==> src/rtl/cpu_pkg.sv <==
// Shared definitions for the CPU control unit: opcodes, sequencer states,
// fault codes and the raw control vector produced by the decoder.
package cpu_pkg;

  localparam logic [5:0] OP_NOP  = 6'b000000;
  localparam logic [2:0] OP_ALU  = 3'b001;     // prefix, low 3 bits select the ALU op
  localparam logic [5:0] OP_LI   = 6'b010000;
  localparam logic [5:0] OP_LD   = 6'b010001;
  localparam logic [5:0] OP_ST   = 6'b010010;
  localparam logic [5:0] OP_J    = 6'b100000;
  localparam logic [5:0] OP_JZ   = 6'b100001;
  localparam logic [5:0] OP_JNZ  = 6'b100010;
  localparam logic [5:0] OP_CALL = 6'b100011;
  localparam logic [5:0] OP_RET  = 6'b100100;
  localparam logic [5:0] OP_WAIT = 6'b110000;
  localparam logic [5:0] OP_HALT = 6'b111111;

  typedef enum logic [1:0] {
    ST_RUN    = 2'b00,
    ST_STALL  = 2'b01,
    ST_HALTED = 2'b10,
    ST_FAULT  = 2'b11
  } state_t;

  typedef enum logic [1:0] {
    FC_NONE      = 2'b00,
    FC_ILLEGAL   = 2'b01,
    FC_OVERFLOW  = 2'b10,
    FC_UNDERFLOW = 2'b11
  } fault_code_t;

  // Datapath selects and write enables for one cycle.
  typedef struct packed {
    logic       s_inc;
    logic       s_inm;
    logic       s_data;
    logic       s_pila;
    logic       we3;
    logic       wez;
    logic       we4;
    logic       push;
    logic       pop;
    logic [2:0] op_alu;
  } ctrl_t;

  // Idle vector: PC+1 selected, everything else off.
  localparam ctrl_t CTRL_IDLE = ctrl_t'(12'b1000_0000_0000);

endpackage

==> src/rtl/uc_decode.sv <==
// Pure combinational opcode decoder. Produces the control vector an opcode
// would drive in RUN, plus classification flags the sequencer uses to gate it.
module uc_decode
  import cpu_pkg::*;
(
  input  logic [5:0] opcode,
  input  logic       z,
  output ctrl_t      ctrl,
  output logic       legal,
  output logic       is_call,
  output logic       is_ret,
  output logic       is_wait,
  output logic       is_halt
);

  // Map opcode to raw controls; anything not listed is flagged illegal.
  always_comb begin
    ctrl    = CTRL_IDLE;
    legal   = 1'b1;
    is_call = 1'b0;
    is_ret  = 1'b0;
    is_wait = 1'b0;
    is_halt = 1'b0;
    if (opcode[5:3] == OP_ALU) begin
      ctrl.op_alu = opcode[2:0];
      ctrl.we3    = 1'b1;
      ctrl.wez    = 1'b1;
    end else begin
      case (opcode)
        OP_NOP: ;
        OP_LI: begin
          ctrl.we3   = 1'b1;
          ctrl.s_inm = 1'b1;
        end
        OP_LD: begin
          ctrl.we3    = 1'b1;
          ctrl.s_inm  = 1'b1;
          ctrl.s_data = 1'b1;
        end
        OP_ST:  ctrl.we4   = 1'b1;
        OP_J:   ctrl.s_inc = 1'b0;
        OP_JZ:  ctrl.s_inc = ~z;
        OP_JNZ: ctrl.s_inc = z;
        OP_CALL: begin
          ctrl.push  = 1'b1;
          ctrl.s_inc = 1'b0;
          is_call    = 1'b1;
        end
        OP_RET: begin
          ctrl.pop    = 1'b1;
          ctrl.s_pila = 1'b1;
          is_ret      = 1'b1;
        end
        OP_WAIT: is_wait = 1'b1;
        OP_HALT: is_halt = 1'b1;
        default: legal = 1'b0;
      endcase
    end
  end

endmodule

==> src/rtl/uc_seq.sv <==
// Sequencing control unit: wraps the opcode decoder with a RUN/STALL/HALTED/
// FAULT state machine, a WAIT stall counter and call-stack depth tracking.
module uc_seq
  import cpu_pkg::*;
#(
  parameter int STACK_DEPTH = 16,
  parameter int WAIT_CYCLES = 4,
  parameter int DEPTH_W     = 8
) (
  input  logic       clk,
  input  logic       reset,
  input  logic [5:0] opcode,
  input  logic       z,
  output logic       s_inc,
  output logic       s_inm,
  output logic       s_data,
  output logic       s_pila,
  output logic       we3,
  output logic       wez,
  output logic       we4,
  output logic       push,
  output logic       pop,
  output logic [2:0] op_alu,
  output logic       pc_en,
  output logic       halted,
  output logic       fault,
  output logic [1:0] fault_code
);

  localparam int CNT_W = (WAIT_CYCLES > 1) ? $clog2(WAIT_CYCLES) : 1;
  localparam logic [CNT_W-1:0]   CNT_LOAD  = CNT_W'(WAIT_CYCLES - 1);
  localparam logic [DEPTH_W-1:0] DEPTH_MAX = DEPTH_W'(STACK_DEPTH);

  ctrl_t dec_ctrl;
  logic  dec_legal, dec_call, dec_ret, dec_wait, dec_halt;

  uc_decode u_decode (
    .opcode  (opcode),
    .z       (z),
    .ctrl    (dec_ctrl),
    .legal   (dec_legal),
    .is_call (dec_call),
    .is_ret  (dec_ret),
    .is_wait (dec_wait),
    .is_halt (dec_halt)
  );

  // Sequencer state, visible hierarchically for checkers.
  state_t              state, state_n;
  logic [CNT_W-1:0]    cnt, cnt_n;
  logic [DEPTH_W-1:0]  depth, depth_n;
  logic                halted_q, halted_n;
  logic                fault_q, fault_n;
  fault_code_t         fc_q, fc_n;
  ctrl_t               ctrl_o;
  logic                pc_en_c;

  // Next-state and gated control outputs; reset forces the idle vector.
  always_comb begin
    ctrl_o   = CTRL_IDLE;
    pc_en_c  = 1'b0;
    state_n  = state;
    cnt_n    = cnt;
    depth_n  = depth;
    halted_n = halted_q;
    fault_n  = fault_q;
    fc_n     = fc_q;
    if (reset) begin
      case (state)
        ST_RUN: begin
          pc_en_c = 1'b1;
          if (!dec_legal) begin
            pc_en_c = 1'b0;
            state_n = ST_FAULT;
            fault_n = 1'b1;
            fc_n    = FC_ILLEGAL;
          end else if (dec_call) begin
            if (depth == DEPTH_MAX) begin
              pc_en_c = 1'b0;
              state_n = ST_FAULT;
              fault_n = 1'b1;
              fc_n    = FC_OVERFLOW;
            end else begin
              ctrl_o  = dec_ctrl;
              depth_n = depth + 1'b1;
            end
          end else if (dec_ret) begin
            if (depth == '0) begin
              pc_en_c = 1'b0;
              state_n = ST_FAULT;
              fault_n = 1'b1;
              fc_n    = FC_UNDERFLOW;
            end else begin
              ctrl_o  = dec_ctrl;
              depth_n = depth - 1'b1;
            end
          end else if (dec_wait) begin
            pc_en_c = 1'b0;
            cnt_n   = CNT_LOAD;
            state_n = ST_STALL;
          end else if (dec_halt) begin
            pc_en_c  = 1'b0;
            halted_n = 1'b1;
            state_n  = ST_HALTED;
          end else begin
            ctrl_o = dec_ctrl;
          end
        end
        ST_STALL: begin
          if (cnt != '0) begin
            cnt_n = cnt - 1'b1;
          end else begin
            pc_en_c = 1'b1;
            state_n = ST_RUN;
          end
        end
        default: ;  // HALTED and FAULT are absorbing
      endcase
    end
  end

  // State, counters and status flags; synchronous active-low reset wins.
  always_ff @(posedge clk) begin
    if (!reset) begin
      state    <= ST_RUN;
      cnt      <= '0;
      depth    <= '0;
      halted_q <= 1'b0;
      fault_q  <= 1'b0;
      fc_q     <= FC_NONE;
    end else begin
      state    <= state_n;
      cnt      <= cnt_n;
      depth    <= depth_n;
      halted_q <= halted_n;
      fault_q  <= fault_n;
      fc_q     <= fc_n;
    end
  end

  assign s_inc      = ctrl_o.s_inc;
  assign s_inm      = ctrl_o.s_inm;
  assign s_data     = ctrl_o.s_data;
  assign s_pila     = ctrl_o.s_pila;
  assign we3        = ctrl_o.we3;
  assign wez        = ctrl_o.wez;
  assign we4        = ctrl_o.we4;
  assign push       = ctrl_o.push;
  assign pop        = ctrl_o.pop;
  assign op_alu     = ctrl_o.op_alu;
  assign pc_en      = pc_en_c;
  assign halted     = halted_q;
  assign fault      = fault_q;
  assign fault_code = fc_q;

endmodule

==> config.mk <==
export PLATFORM = asap7
export DESIGN_NAME = uc_seq
export DESIGN_NICKNAME = d
export VERILOG_FILES = /design/src/rtl/cpu_pkg.sv /design/src/rtl/uc_decode.sv /design/src/rtl/uc_seq.sv
export SDC_FILE = /design/constraint.sdc
export NUM_CORES = 1
export LEC_CHECK = 0
export ABC_CLOCK_PERIOD_IN_PS = 475
export BUFFER_PORTS_ARGS = -buffer_cell BUFx2_ASAP7_75t_R
export CAP_MARGIN = 20
export CORE_MARGIN = 0.5
export CORE_UTILIZATION = 35
export CORNER = TC
export CTS_BUF_LIST = BUFx4_ASAP7_75t_R BUFx8_ASAP7_75t_R
export DETAILED_ROUTE_END_ITERATION = 16
export PLACE_DENSITY = 0.68
export SKIP_CTS_REPAIR_TIMING = 1
export SLEW_MARGIN = 20
export SYNTH_ARGS = -nofsm -noshare
export SYNTH_HDL_FRONTEND = slang
export SYNTH_SLANG_ARGS = --single-unit
==> constraint.sdc <==
# times in ps, capacitances in fF
create_clock -name clk -period 475 [get_ports clk]
set_clock_uncertainty 5 [all_clocks]
set_input_delay 47.5 -clock clk [delete_from_list [all_inputs] [get_ports clk]]
set_output_delay 47.5 -clock clk [all_outputs]
set_load 0.5 [all_outputs]
==> out/results.env, run 1 <==
SYNTH.CELL_AREA_UM2=19.7
CRITPATHREQUIREDTIME_PS=423
AREA_DELTA_SYNTH_FINAL_PCT=13.3
CTS_BUFFERS=3
LAYOUT_WORST_PATH_CYCLE_SHARE_PCT=82.9
GRT_MAX_DEGREE=20
WORST_SLEW_SLACK_AS_A_FRACTION_OF_ITS_LIMIT_PCT=74.7
YOSYS_WARNINGS=1
MAX-CLOCK-PATH-BUFFERS=2
FINAL_NETS=202
FINAL.MIN_CLOCK_PERIOD_PS=394
SYN_NETS=186
P_PER_AREA_nW_PER_UM2=6540
ROUTABILITYCONGESTION=0.522
SYNTH.AVG_CELL_AREA_UM2=0.112
STD_CELL_ROWS=27
POWER_LEAKAGE_uW=0.0217
PLACED_CELLS_INCL_TAPS=241
DETAILROUTE.VIA_COUNT=1456
SYNTH.FF_LATCH_COUNT=16
DRC=0
CRITPATHKIND='flip-flop to primary output'
START_UTIL_PCT=36.2
ANTENNA_CELLS_INSERTED=0
GRT-OVFL-TOTAL=0
CRITICAL_PATH.ENDPOINT_TYPE='primary output'
CLK_PIN_SLEW_PS=20
INSTANCES_NO_FILL=245
DR.PASS1.ITERS=2
DETAILEDROUTE.FIRSTITERATIONVIOLATIONS=17
CORE_UM2=54.3
TNS_PS=0
HOLD_VIOL_FINAL=0
TIMING.HOLD.WORST.CLASS='input port to flip-flop'
WIRE_PER_INST_UM=1.35
WIRE_LENGTH_OF_THE_FIRST_GLOBAL_ROUTING_PASS_UM=543
FINAL_CORE_UTILIZATION_PCT=41.0
TRITONCTS='built'
DIE_HEIGHT_UM=8.50
MAXSLEWVIOLCOUNT=0
MAX-CAP-VIOLATIONS=0
STARTPOINT_TYPE='flip-flop'
FRACTION_OF_LAYOUT_CELLS_WITH_A_SIZE_SUFFIX_ABOVE_1_PCT=37.7
SYNTH_SEQUENTIAL_AREA_RATIO_PCT=23.7
SETUP.REG_TO_REG.WORST_SLACK_PS=143
CLKSINKCOUNT=16
FMAXACHIEVABLE_MHz=2540
PATH_MAX_FANOUT=10
SYNTH_FF_TYPE='DFFHQNx1'
FIRST_GLOBAL_VIAS=1265
CLOCK_LATENCY_PS=50
VDD_IR_DROP_MAX_mV=1.26
FINALWIRELENGTH_UM=330
YOSYS.CELL_TYPES.COUNT=31
CTS_ROOT_BUF='BUFx4'
GR-USAGE-ALL-LAYERS_PCT=6.10
WL_M4_UM=20
TIMING.FINAL.SETUP_VIOLATIONS=0
DIE-AREA_UM2=72.2
PORTBUFFERS=25
HPWLAFTERDP_UM=254
WL_M2_UM=153
RSZ_0062_RAISED_AFTER_GLOBAL_ROUTING='false'
MAXIMUM_LEVEL_OF_THE_CTS_H_TREE=1
SUM_OF_M3_WIRE_SEGMENT_LENGTHS_AFTER_DETAILED_ROUTING_UM=142
POST-LAYOUT-TOTAL-POWER_uW=146
OUTCOME='finished clean'
SYN_INST=176
ANTENNA_LEFT=0
VIA_PER_INST=5.94
SYNTH_ASYNC_SR_FLOP_SHARE_PCT=0
CHIPWIDTH_UM=8.50
WORST-SLEW-PIN-TRANSITION_PS=81.1
PIN_COUNT=26
TIMING.CRITICAL_PATH.ARRIVAL_PS=341
==> routing by layer <==
metal	up-vias	GRT usage (%)	part of all wire (%)
M1	621	-	-
M2	758	16.0	46
M3	64	10.3	43
M4	13	0.956	6.1
M5	0	2.62	3.6
M6	0	0	0
M7	-	0	0
==> synthesized netlist by cell type (2+ instances only) <==
cell type  number  area [um2]
INVx1          23        1.01
OR5x1           4       0.467
AND3x1         18        1.57
AND2x2         16        1.40
OR2x2           2       0.175
AOI21x1         5       0.583
AO21x1         10       0.875
OA211x2         7       0.816
OR3x1           3       0.262
AND2x4          3       0.437
NAND2x1        10       0.875
DFFHQNx1       16        4.67
BUFx6f          3       0.437
BUFx2           9       0.656
OR4x1           4       0.408
NOR2x1          5       0.437
AND5x1          3       0.350
AND4x1          8       0.816
BUFx3           2       0.175
XNOR2x1         5       0.875
OA21x2         10        1.02
==> worst paths after layout <==
path | to | cells after the start | from
setup / recovery | op_alu[1] | 7 | depth[3]
hold / removal | fault | 3 | reset
setup reg to reg | depth[4] | 7 | depth[3]
hold reg to reg | fault | 1 | fault
==> power by group <==
| group | switching (uW) | internal, uW | total, uW |
|---|---|---|---|
| registers | 8.77 | 50.2 | 59.0 |
| logic | 28.0 | 27.5 | 55.5 |
| clock network | 12.9 | 18.4 | 31.3 |
| total | 49.6 | 96.2 | 146 |
==> cells by family after synthesis <==
group           Yosys count  share of synthesized area, %
fa+ha+maj                 1                          1.04
simple gates             78                          38.1
buf+inv                  39                          12.2
xor+xnor                  7                          6.07
compound gates           35                          18.8
flops                    16                          23.7
==> final cells by class <==
class,instances,area [um2]
Timing Repair Buffer,25,1.82
Tap cell,54,1.57
Clock buffer,4,0.481
Inverter,25,1.14
Multi-Input combinational cell,121,12.6
Sequential cell,16,4.67
Fill cell,291,32.0
==> worst max-delay path, stage by stage, from the launching register on <==
cell	delay [ps]
DFFHQNx1	83
AND4x1	40
AND2x2	29
OAI22x1	17
AND3x1	42
AND3x1	38
AND2x2	24
BUFx2	17
==> placed cells by master, fill, tap and decap left out, types with 7 or more instances in the layout <==
cell type   n
OA21x2     10
INVx1      23
DFFHQNx1   16
OA211x2     7
NAND2x1    10
AND2x2     16
AO21x1     10
BUFx2      25
AND3x1     18
AND4x1      8
==> flip-flops by register name (all words and copies together) (netlist names) <==
signal and flops:
state 2, halted 1, cnt 2, depth 8
fault_code 2, fault 1
==> through the flow <==
stage	hold slack [ps]	setup slack (ps)	instance area, um2
finish	38.9	81.0	22.3
global route	39.5	66.3	22.3
global placement	48.1	104	21.8
detailed placement	48.8	99.1	21.8
floorplan	46.5	108	19.7
CTS	39.2	80.7	22.3
No activity file was read; power rests on OpenSTA's default activity.
==> run 2: changes to the inputs <==
--- a/config.mk
+++ b/config.mk
@@ -5,7 +5,8 @@
 export SDC_FILE = /design/constraint.sdc
 export NUM_CORES = 1
 export LEC_CHECK = 0
-export ABC_CLOCK_PERIOD_IN_PS = 475
+export ABC_AREA = 1
+export ABC_CLOCK_PERIOD_IN_PS = 380
 export BUFFER_PORTS_ARGS = -buffer_cell BUFx2_ASAP7_75t_R
 export CAP_MARGIN = 20
 export CORE_MARGIN = 0.5
@@ -13,7 +14,7 @@
 export CORNER = TC
 export CTS_BUF_LIST = BUFx4_ASAP7_75t_R BUFx8_ASAP7_75t_R
 export DETAILED_ROUTE_END_ITERATION = 16
-export PLACE_DENSITY = 0.68
+export PLACE_DENSITY = 0.67
 export SKIP_CTS_REPAIR_TIMING = 1
 export SLEW_MARGIN = 20
 export SYNTH_ARGS = -nofsm -noshare
==> constraint.sdc (replaced) <==
# times in ps, capacitances in fF
create_clock -name clk -period 380 [get_ports clk]
set_clock_uncertainty 5 [all_clocks]
set_input_delay 38 -clock clk [delete_from_list [all_inputs] [get_ports clk]]
set_output_delay 38 -clock clk [all_outputs]
set_load 0.5 [all_outputs]
==> out/results.env, run 2 <==
INSTANCES_NO_FILL=262
LAYOUT.AREA.SEQ_UM2=4.67
ANTENNA_LEFT=0
WORSTPATHCELLLIST='AND2x2 -> AND3x2 -> AO21x1 -> AOI21x1 -> AND3x2 -> NAND2x1 -> NOR2x1 -> BUFx2'
ANTENNA_CELLS_INSERTED=0
AREA_DELTA_SYNTH_FINAL_PCT=17.6
CLKSINKCOUNT=16
VIA_PER_INST=5.85
VDD_IR_DROP_MAX_mV=2.13
CORE_UM2=57.6
SUM_OF_M3_WIRE_SEGMENT_LENGTHS_AFTER_DETAILED_ROUTING_UM=180
SYNTH.LARGEST_AREA_CELL='DFFHQNx1'
TIMING.FINAL.SETUP_VIOLATIONS=0
CPMOSTUSEDCELL='AND3x2'
SYNTH_MOST_COMMON_CELL='INVx1'
CTS_BUFFERS=3
TRITONCTS='built'
SYNTH_FF_TYPE='DFFHQNx1'
RSZ_0062_RAISED_AFTER_GLOBAL_ROUTING='false'
OUTCOME='finished clean'
SYNTH.AVG_CELL_AREA_UM2=0.115
PORTBUFFERS=25
SYNTH.FF_LATCH_COUNT=16
TIMING.HOLD.WORST.CLASS='input port to flip-flop'
CPLARGESTDELAYFAMILY='simple AND/OR/NAND/NOR gates'
SYN_INST=179
CTS_ROOT_BUF='BUFx4'
SYNTHDOMINANTCELLAREASHARE_PCT=22.7
WORST-SLEW-PIN-TRANSITION_PS=73.6
FILLCELL_TOTAL=328
GRT_MAX_DEGREE=15
POWER_LEAKAGE_uW=0.0229
TIMING.CRITICAL_PATH.ARRIVAL_PS=325
DIE_HEIGHT_UM=8.66
DIE-AREA_UM2=75.0
TNS_PS=0
DRC=0
SYNTH_SEQUENTIAL_AREA_RATIO_PCT=22.7
CRITPATHREQUIREDTIME_PS=337
GR-USAGE-ALL-LAYERS_PCT=6.23
PATH_MAX_FANOUT=6
MOSTFREQUENTLAYOUTCELLS='25 x INVx1, 25 x BUFx2, 16 x AND3x1, 16 x DFFHQNx1, 15 x AOI21x1'
HPWLAFTERDP_UM=294
SYN_NETS=189
SYNTH.CELL_AREA_UM2=20.6
CRITPATHKIND='flip-flop to primary output'
DR.PASS1.ITERS=2
WIRE_LENGTH_OF_THE_FIRST_GLOBAL_ROUTING_PASS_UM=612
YOSYS_WARNINGS=1
YOSYS.CELL_TYPES.COUNT=29
GRT-OVFL-TOTAL=0
FINALWIRELENGTH_UM=359
LARGEST_REG_FLOPS=8
SYNTH_ASYNC_SR_FLOP_SHARE_PCT=0
STD_CELL_ROWS=28
PIN_COUNT=26
MULTIINPUTGATEAREA_UM2=14.1
FRACTION_OF_LAYOUT_CELLS_WITH_A_SIZE_SUFFIX_ABOVE_1_PCT=36.4
CRITICAL_R2R_LAUNCH='depth[2]'
STARTPOINT_TYPE='flip-flop'
CRIT_PATH_TOP_DELAY_CELL='DFFHQNx1'
WORST_SLEW_SLACK_AS_A_FRACTION_OF_ITS_LIMIT_PCT=77.0
CLK_PIN_SLEW_PS=20
HOLD_START='reset'
DETAILROUTE.VIA_COUNT=1533
HOLD_VIOL_FINAL=0
FINAL.MIN_CLOCK_PERIOD_PS=368
CRITICAL_PATH_BUF_INV_COUNT=1
CRITICAL_PATH.ENDPOINT_TYPE='primary output'
MAX-CLOCK-PATH-BUFFERS=2
P_PER_AREA_nW_PER_UM2=7950
FMAXACHIEVABLE_MHz=2720
WL_M4_UM=20
YS_TOP_CELLS_BY_AREA='DFFHQNx1 23%, AOI21x1 8.5%, AND3x1 6.8%, AND2x2 6.0%, NAND2x1 6.0%'
MAX-CAP-VIOLATIONS=0
CRIT_PATH_START='depth[2]'
DETAILEDROUTE.FIRSTITERATIONVIOLATIONS=25
MAX_FLOP_REGISTER='depth'
CLOCK_LATENCY_PS=51
MAXSLEWVIOLCOUNT=0
START_UTIL_PCT=35.7
WORST_PATH_LARGEST_CELL_DELAY_PS=74
WIRE_PER_INST_UM=1.37
ROUTABILITYCONGESTION=0.512
FIRST_GLOBAL_VIAS=1487
PLACED_CELLS_INCL_TAPS=258
FINAL_NETS=217
SYNTH.CELLS.MOST_FREQUENT='25 x INVx1, 16 x AND3x1, 16 x DFFHQNx1'
CHIPWIDTH_UM=8.66
LAYOUT_WORST_PATH_CYCLE_SHARE_PCT=96.9
FINAL_CORE_UTILIZATION_PCT=42.0
WL_M2_UM=146
MAXIMUM_LEVEL_OF_THE_CTS_H_TREE=1
HOLD_SLACK_PS=22.0
-- run 2: tightest hold or removal path, cell delays in order --
cell	delay (ps)
BUFx2	30
OAI21x1	15
NOR2x2	9
-- run 2: cell type report --
| cell class | instances | share of cell area, % |
|---|---|---|
| clock buffer | 4 | 1.99 |
| sequential | 16 | 19.3 |
| tap | 56 | 6.76 |
| timing repair buffer | 26 | 7.90 |
| multi-input combinational | 131 | 58.4 |
| inverter | 29 | 5.61 |
-- run 2: final timing paths --
check / end / slack [ps] / cells after the start
worst max-delay path: s_inm / 12 / 8
worst min-delay path: depth[7] / 22 / 3
worst max register to register: state[0] / 78 / 9
worst min register to register: fault_code[0] / 49 / 1
-- run 2: through the flow --
step,instance area [um2],setup WS (ps),power [uW]
4_1_cts,24.2,13.2,194
6_report,24.2,11.8,192
3_3_place_gp,23.7,49.7,155
3_5_place_dp,23.7,46.5,155
2_1_floorplan,20.6,82.4,141
5_1_grt,24.2,0.964,199
-- run 2: cells by family after synthesis --
kind of cell / Yosys count / synth area share [%]
simple gates: 74 / 36.0
fa+ha+maj: 1 / 0.993
compound gates: 48 / 25.5
buf+inv: 32 / 8.58
xor+xnor: 8 / 6.24
flops: 16 / 22.7
-- run 2: routing by layer --
| layer | global-route usage, % | part of all wire [%] |
|---|---|---|
| M4 | 1.53 | 5.6 |
| M3 | 12.8 | 50 |
| M5 | 1.88 | 3.3 |
| M7 | 0 | 0 |
| M6 | 0 | 0 |
| M2 | 13.8 | 41 |
-- run 2: where the power goes --
part	total [uW]	internal (uW)	leakage, uW	switching (uW)
registers	68.2	62.2	0.00355	6.04
clock network	40.1	23.1	0.000597	17.0
logic	83.8	33.2	0.0188	50.6
total	192	118	0.0229	73.7
